## config.mk

```make
export PLATFORM = asap7
export DESIGN_NAME = control_unit
export DESIGN_NICKNAME = d
export VERILOG_FILES = /design/src/rtl/control_pkg.sv /design/src/rtl/cond_check.sv /design/src/rtl/control_unit.sv
export SDC_FILE = /design/constraint.sdc
export NUM_CORES = 1
export LEC_CHECK = 0
export BUFFER_PORTS_ARGS = -buffer_cell BUFx2_ASAP7_75t_R
export CAP_MARGIN = 20
export CORE_MARGIN = 1.5
export CORE_UTILIZATION = 47
export CORNER = TC
export CTS_CLUSTER_DIAMETER = 40
export DETAILED_ROUTE_END_ITERATION = 16
export PLACE_DENSITY = 0.91
export RECOVER_POWER = 25
export SLEW_MARGIN = 10
export SYNTH_ARGS = -nofsm -noshare
export SYNTH_HDL_FRONTEND = slang
export SYNTH_SLANG_ARGS = --single-unit
```

## constraint.sdc

```tcl
# times in ps, capacitances in fF
create_clock -name clk -period 418 [get_ports clk]
set_input_delay 83.6 -clock clk [delete_from_list [all_inputs] [get_ports clk]]
set_output_delay 83.6 -clock clk [all_outputs]
set_load 2 [all_outputs]
```

## src/rtl/control_pkg.sv

```systemverilog
// control_pkg: shared encodings for the control unit.
package control_pkg;
  typedef enum logic [2:0] {
    ALU_ADD = 3'b000,
    ALU_SUB = 3'b001,
    ALU_AND = 3'b010,
    ALU_ORR = 3'b011,
    ALU_MOV = 3'b100
  } alu_ctrl_t;
  localparam logic [1:0] OP_DP  = 2'b00;
  localparam logic [1:0] OP_MEM = 2'b01;
  localparam logic [1:0] OP_BR  = 2'b10;
  localparam logic [3:0] CMD_AND = 4'b0000;
  localparam logic [3:0] CMD_SUB = 4'b0010;
  localparam logic [3:0] CMD_ADD = 4'b0100;
  localparam logic [3:0] CMD_CMP = 4'b1010;
  localparam logic [3:0] CMD_ORR = 4'b1100;
  localparam logic [3:0] CMD_MOV = 4'b1101;
  localparam logic [3:0] COND_EQ = 4'b0000;
  localparam logic [3:0] COND_NE = 4'b0001;
  localparam logic [3:0] COND_CS = 4'b0010;
  localparam logic [3:0] COND_CC = 4'b0011;
  localparam logic [3:0] COND_MI = 4'b0100;
  localparam logic [3:0] COND_PL = 4'b0101;
  localparam logic [3:0] COND_VS = 4'b0110;
  localparam logic [3:0] COND_VC = 4'b0111;
  localparam logic [3:0] COND_HI = 4'b1000;
  localparam logic [3:0] COND_LS = 4'b1001;
  localparam logic [3:0] COND_GE = 4'b1010;
  localparam logic [3:0] COND_LT = 4'b1011;
  localparam logic [3:0] COND_GT = 4'b1100;
  localparam logic [3:0] COND_LE = 4'b1101;
  localparam logic [3:0] COND_AL = 4'b1110;
endpackage

```

## src/rtl/cond_check.sv

```systemverilog
// cond_check: evaluates a condition field against {N,Z,C,V}.
module cond_check
  import control_pkg::*;
(
  input  logic [3:0] cond,
  input  logic [3:0] flags,
  output logic       pass
);
  logic n, z, c, v;
  assign {n, z, c, v} = flags;
  always_comb begin
    case (cond)
      COND_EQ: pass = z;
      COND_NE: pass = !z;
      COND_CS: pass = c;
      COND_CC: pass = !c;
      COND_MI: pass = n;
      COND_PL: pass = !n;
      COND_VS: pass = v;
      COND_VC: pass = !v;
      COND_HI: pass = c && !z;
      COND_LS: pass = !c || z;
      COND_GE: pass = n == v;
      COND_LT: pass = n != v;
      COND_GT: pass = !z && (n == v);
      COND_LE: pass = z || (n != v);
      COND_AL: pass = 1'b1;
      default: pass = 1'b0;
    endcase
  end
endmodule

```

## src/rtl/control_unit.sv

```systemverilog
// control_unit: combinational instruction decode with a conditional flag register.
module control_unit
  import control_pkg::*;
(
  input  logic        clk,
  input  logic        rst,
  input  logic [11:0] opcode,
  input  logic [3:0]  ALUFlags,
  output logic        MemToReg,
  output logic        MemWrite,
  output logic        branch,
  output logic [2:0]  ALUControl,
  output logic        ALUSrc,
  output logic        RegDst,
  output logic        RegWrite,
  output logic [3:0]  Flags
);
  logic [1:0] op;
  logic [3:0] cmd;
  logic imm, s, pass, en, dp_ok;
  logic rw, mw, br, upd;
  alu_ctrl_t alu;
  assign op  = opcode[7:6];
  assign imm = opcode[5];
  assign cmd = opcode[4:1];
  assign s   = opcode[0];
  assign dp_ok = cmd == CMD_ADD || cmd == CMD_SUB || cmd == CMD_AND ||
                 cmd == CMD_ORR || cmd == CMD_MOV || cmd == CMD_CMP;
  cond_check u_cond (.cond(opcode[11:8]), .flags(Flags), .pass(pass));
  always_comb begin
    alu = ALU_ADD;
    ALUSrc = 1'b0;
    RegDst = 1'b0;
    MemToReg = 1'b0;
    rw = 1'b0;
    mw = 1'b0;
    br = 1'b0;
    upd = 1'b0;
    case (op)
      OP_DP: if (dp_ok) begin
        alu = cmd == CMD_ADD ? ALU_ADD :
              (cmd == CMD_SUB || cmd == CMD_CMP) ? ALU_SUB :
              cmd == CMD_AND ? ALU_AND :
              cmd == CMD_ORR ? ALU_ORR : ALU_MOV;
        ALUSrc = imm;
        rw = cmd != CMD_CMP;
        upd = s || cmd == CMD_CMP;
      end
      // I=0 selects the immediate offset for memory instructions
      OP_MEM: begin
        alu = opcode[3] ? ALU_ADD : ALU_SUB;
        ALUSrc = !imm;
        MemToReg = s;
        RegDst = !s;
        rw = s;
        mw = !s;
      end
      OP_BR: if (!opcode[4]) begin
        br = 1'b1;
        ALUSrc = 1'b1;
      end
      default: ;
    endcase
  end
  assign en = pass && !rst;
  assign ALUControl = alu;
  assign RegWrite = rw && en;
  assign MemWrite = mw && en;
  assign branch = br && en;
  always_ff @(posedge clk)
    if (rst) Flags <= 4'b0000;
    else if (upd && pass) Flags <= ALUFlags;
endmodule

```

# Word level (Yosys, flattened, before mapping)
# Index checks and enable logic that the tools add are counted.
[classes]
muxes = 18
reduce_logical = 26
eq_ne = 24
[ops]
columns = ["cell", "count"]
rows = [
  ["equality test 4 bit, second input constant", 10],
  ["equality test 4 x 3 -> 1 bit, second input constant", 5],
  ["2-to-1 mux 3 bit", 5],
  ["one-hot mux 1 bit (15 select lines)", 1],
  ["equality test 4 x 2 -> 1 bit, second input constant", 3],
  ["logical OR 1 bit", 9],
  ["2-to-1 mux 1 bit", 9],
  ["zero test 4 bit", 2],
  ["logical AND 1 bit", 7],
  ["zero test 1 bit", 7],
  ["one-hot mux 3 bit (2 select lines)", 1],
  ["equality test 4 x 1 -> 1 bit, second input constant", 1],
  ["!= test 4 bit, second input constant", 1],
  ["one-hot mux 1 bit (3 select lines)", 1],
  ["equality test 2 x 1 -> 1 bit, second input constant", 1],
  ["equality test 2 bit, second input constant", 1],
  ["zero test 2 bit", 1],
  ["one-hot mux 1 bit (2 select lines)", 1],
  ["equality test 1 bit", 1],
  ["!= test 1 bit", 1],
]
[totals]
ff_bits = 4
wordCells = 69
out_inout_bits = 13
input_bits = 18

# Depth between registers and ports, before layout
[logic_depth]
word_depth = 9
ltp_mapped = 7
depth_no_buf = 6

# By module
# Synthesis repeated with hierarchy kept, for this count alone.
[hier_totals]
cells_unflattened = 79
hier_area_um2 = 8.092
[by_module_without_submodules]
columns = ["mod", "seq_area_each_um2", "instances", "area_per_inst_um2", "cells_per_inst"]
rows = [
  ["control_unit", 1.166, 1, 5.132, 50],
  ["cond_check", 0.000, 1, 2.960, 29],
]

# Worst setup path after synthesis
# No wires, ideal clock.
[synth_path]
path_kind = "register -> output"
from = "register Flags[0]"
to = "output branch"
setup_slack_ps = 83.2
n_path_buf = 0
path_stages_with_launch = 7
t_required_ps = 334.4
arrival_time_ps = 251.2
path_cell_list = "DFFHQNx1 XNOR2x1 OR3x1 OA211x2 OAI21x1 OA211x2 AND4x2"
[synth_via]
elab_chain_len = 5
word_cells_on_any_way = 8
cone_classes = "eq/ne (2); mux (1); reduce/logical (5)"
[synth_rtl]
columns = ["item", "line", "source"]
rows = [
  ["from (decl)", "control_unit.sv:16", "output logic [3:0] Flags"],
  ["from (signal assigned)", "control_unit.sv:72", "else if (upd && pass) Flags <= ALUFlags;"],
  ["!= test 1 bit or equality test 1 bit (tied branches)", "n/a", ""],
  ["logical OR 1 bit or logical AND 1 bit (tied branches)", "cond_check.sv:26, cond_check.sv:25", ""],
  ["one-hot mux 1 bit (15 select lines) (*)", "cond_check.sv:12", "case (cond)"],
  ["logical AND 1 bit (*)", "control_unit.sv:65", "assign en = pass && !rst;"],
  ["logical AND 1 bit (*)", "control_unit.sv:69", "assign branch = br && en;"],
  ["to (decl)", "control_unit.sv:11", "output logic branch,"],
]
# Every way passes the cells marked *; elsewhere a longest branch is shown, timed or not.

# Final worst setup path
# Ends and elaborated chain as after synthesis.

==> impl_metrics.env <==
export IMPL_synthXorXnorAreaFrac_pct=3.92
export IMPL_cts_setup_buffers=0
export IMPL_yosys_warnings=1
export IMPL_cp_top_family="compound AO/OA/AOI/OAI gates"
export IMPL_fin_crit_ps=398
export IMPL_cpMaxStageDelayCell="DFFHQNx1"
export IMPL_first_iter_violations=49
export IMPL_combPwrFrac_pct=44.2
export IMPL_fin_util_pct=67.2
export IMPL_hold_buffers=0
export IMPL_start_util_pct=50.2
export IMPL_die_area_um2=52.8
export IMPL_pwr_share_seq_pct=28.9
export IMPL_io_buffer_count=30
export IMPL_route_m4_wl_um=19
export IMPL_postRouteWirelength_um=206
export IMPL_ys_ff_latch=4
export IMPL_cts_sinks=4
export IMPL_grt_busiest_layer="M3"
export IMPL_crit_buf_inv=1
export IMPL_rsz0062_at_grt="false"
export IMPL_grt_pass1_wl_um=335
export IMPL_synth_compound_area_share_pct=37.1
export IMPL_layout_cells_non_filler=140
export IMPL_path_cells="XNOR2x1, OR3x1, OA211x2, OAI21x1, OA211x2, AND4x2, BUFx2"
export IMPL_setup_viol=0
export IMPL_power_internal_mw=0.0283
export IMPL_gr_total_overflow=0
export IMPL_cp_data_arrival_time_ps=314
export IMPL_setup_ws_ps=19.9
export IMPL_status="finished clean"
export IMPL_via_per_inst=5.96
export IMPL_vias=834
export IMPL_swShare_pct=33.9
export IMPL_path_common_cell="OA211x2"
export IMPL_crit_path_end_kind="primary output"
export IMPL_place_ws_ps=30.5
export IMPL_ys_seq_area_share_pct=13.6
export IMPL_place_hpwl_um=179
export IMPL_die_x_um=7.27
export IMPL_routed_wl_m3_um=105
export IMPL_peakVddDrop_mv=0.942
export IMPL_fin_tns_setup_ps=0
export IMPL_wl_m2_um=63
export IMPL_place_inst=137
export IMPL_ctsResizeCount=0
export IMPL_core_area_um2=17.1
export IMPL_drt_pass1_iter_count=3
export IMPL_insertion_delay_ps=34
export IMPL_clock_path_buffers=2
export IMPL_slew_limit_headroom_pct=86.0
export IMPL_power_density_nw_per_um2=3730
export IMPL_syn_avg_cell_area_um2=0.107
export IMPL_max_clock_freq_mhz=2510
export IMPL_grt_m3_usage_pct=10.1
export IMPL_synth_area_um2=8.56
export IMPL_drive_above_1_share_pct=47.3
export IMPL_synth_area_leader_cell="DFFHQNx1"
export IMPL_required_ps=334
export IMPL_m2_usage_pct=8.95
export IMPL_gr_usage_m4_pct=2.68
export IMPL_worst_pin_slew_ps=44.9
export IMPL_root_buffer="BUFx2"
export IMPL_wire_per_inst_um=1.47
export IMPL_top_regs="Flags x4"
export IMPL_timing_final_hold_violations=0
export IMPL_path_max_fanout=6
export IMPL_grt_pass1_vias=833
export IMPL_h_tree_depth=1
export IMPL_p_sw_mw=0.0145
export IMPL_gp_congestion=0.509
export IMPL_top_register="Flags"
export IMPL_cp_start_kind="register"
export IMPL_synth_fa_ha_area_share_pct=0
export IMPL_cts_tree="done"
export IMPL_syn_num_nets=98
export IMPL_ios=31
export IMPL_fin_crit_sh_pct=95.2
export IMPL_cts_buffers=3
export IMPL_clockPowerShare_pct=26.8
export IMPL_remaining_drc_errors=0
export IMPL_hp_class="input pin to register"
export IMPL_yosys_area_share_simple_pct=33.2
export IMPL_largest_reg_flops=4
export IMPL_placementRows=15
export IMPL_cts_reportedPaths_clkPinSlew_ps=10
export IMPL_yosys_top_cells_area="DFFHQNx1 14%, OA211x2 14%, AO21x1 7.2%"
export IMPL_antenna_cells=0
export IMPL_die_h_um=7.27
export IMPL_synth_top_area_share_pct=13.6
export IMPL_antenna_left=0
export IMPL_synth_comb_area_leader="compound AO/OA/AOI/OAI gates"
export IMPL_synthCells=80
export IMPL_area_growth_synth_to_final_pct=33.9
export IMPL_maxCapViolCount=0
export IMPL_yosysUniqueCellTypes=25
export IMPL_crit_type="register to primary output"
export IMPL_fin_worst_skew_ps=1.50
export IMPL_fillCellCount=99
export IMPL_cp_slowest_stage_delay_ps=62
export IMPL_drv_slew=0
export IMPL_grt_total_usage_pct=5.02
export IMPL_nets=130
export IMPL_p_leak_nw=9.57
export IMPL_grt_max_degree=10
## power by group through the flow
stage | Sequential (mW) | Combinational [mW] | Clock [mW]
global placement | 0.0126 | 0.0185 | 0
CTS | 0.0124 | 0.0190 | 0.0115
floorplan | 0.0126 | 0.0130 | 0
global route | 0.0124 | 0.0199 | 0.0121
finish | 0.0124 | 0.0189 | 0.0115
detailed placement | 0.0126 | 0.0189 | 0
## worst paths after layout
path	start	cells after the start	slack (ps)	end
hold / removal	ALUFlags[1]	2	82	Flags[1]
hold reg to reg	Flags[1]	3	111	Flags[1]
setup / recovery	Flags[0]	7	20	branch
setup reg to reg	Flags[0]	6	149	Flags[3]
## through the flow
step           power (mW)  instance area (µm²)  hold WS (ps)
6_report           0.0428                 11.5          82.4
5_1_grt            0.0444                 11.5          81.3
4_1_cts            0.0429                 11.5          82.4
3_5_place_dp       0.0315                 11.3           110
3_3_place_gp       0.0311                 11.3           109
2_1_floorplan      0.0256                 8.56           103
## cell usage in the layout (no fill, tap or decap)
| cell type | n |
|---|---|
| BUFx2 | 33 |
| INVx1 | 15 |
| OA211x2 | 10 |
| AO21x1 | 7 |
| NAND2x1 | 7 |
| AND3x1 | 5 |
| NOR2x1 | 5 |
| DFFHQNx1 | 4 |
| AND2x2 | 3 |
| OAI21x1 | 3 |
| AND4x1 | 3 |
| OR3x1 | 2 |
| OA31x2 | 2 |
| AND4x2 | 2 |
| XOR2x2 | 1 |
| OR5x1 | 1 |
| AOI21x1 | 1 |
| AO32x1 | 1 |
| XNOR2x1 | 1 |
| OR4x1 | 1 |
| AO31x2 | 1 |
| NOR3x1 | 1 |
| AO221x1 | 1 |
## cell usage after synthesis
master and count:
AND2x2 3, AND3x1 5, AND4x1 3, AND4x2 2, AO21x1 7, AO221x1 1, AO31x2 1, AO32x1 1
AOI21x1 1, BUFx2 1, BUFx6f 2, DFFHQNx1 4, INVx1 14, INVx2 1, NAND2x1 7, NOR2x1 5
NOR3x1 1, OA211x2 10, OA31x2 2, OAI21x1 3, OR3x1 2, OR4x1 1, OR5x1 1, XNOR2x1 1
XOR2x2 1
## area by class of cell
class | count | area (µm²) | share of cell area, %
inverter | 15 | 0.656 | 5.73
timing repair buffer | 30 | 2.19 | 19.1
multi-input combinational | 58 | 6.36 | 55.5
tap | 30 | 0.875 | 7.63
clock buffer | 3 | 0.219 | 1.91
sequential | 4 | 1.17 | 10.2
## routing by layer
metal | vias to the layer above | share of wire, %
M4 | 22 | 9.2
M6 | 0 | 0
M3 | 52 | 51
M5 | 0 | 8.7
M2 | 414 | 31
M7 | - | 0
M1 | 346 | -
## logic make-up (layout without fill, tap and decap cells)
group / after synthesis / count (layout)
xor+xnor: 2 / 2
simple gates: 30 / 30
flops: 4 / 4
compound gates: 26 / 26
buf+inv: 18 / 48
No activity file was read; power rests on OpenSTA's default activity.
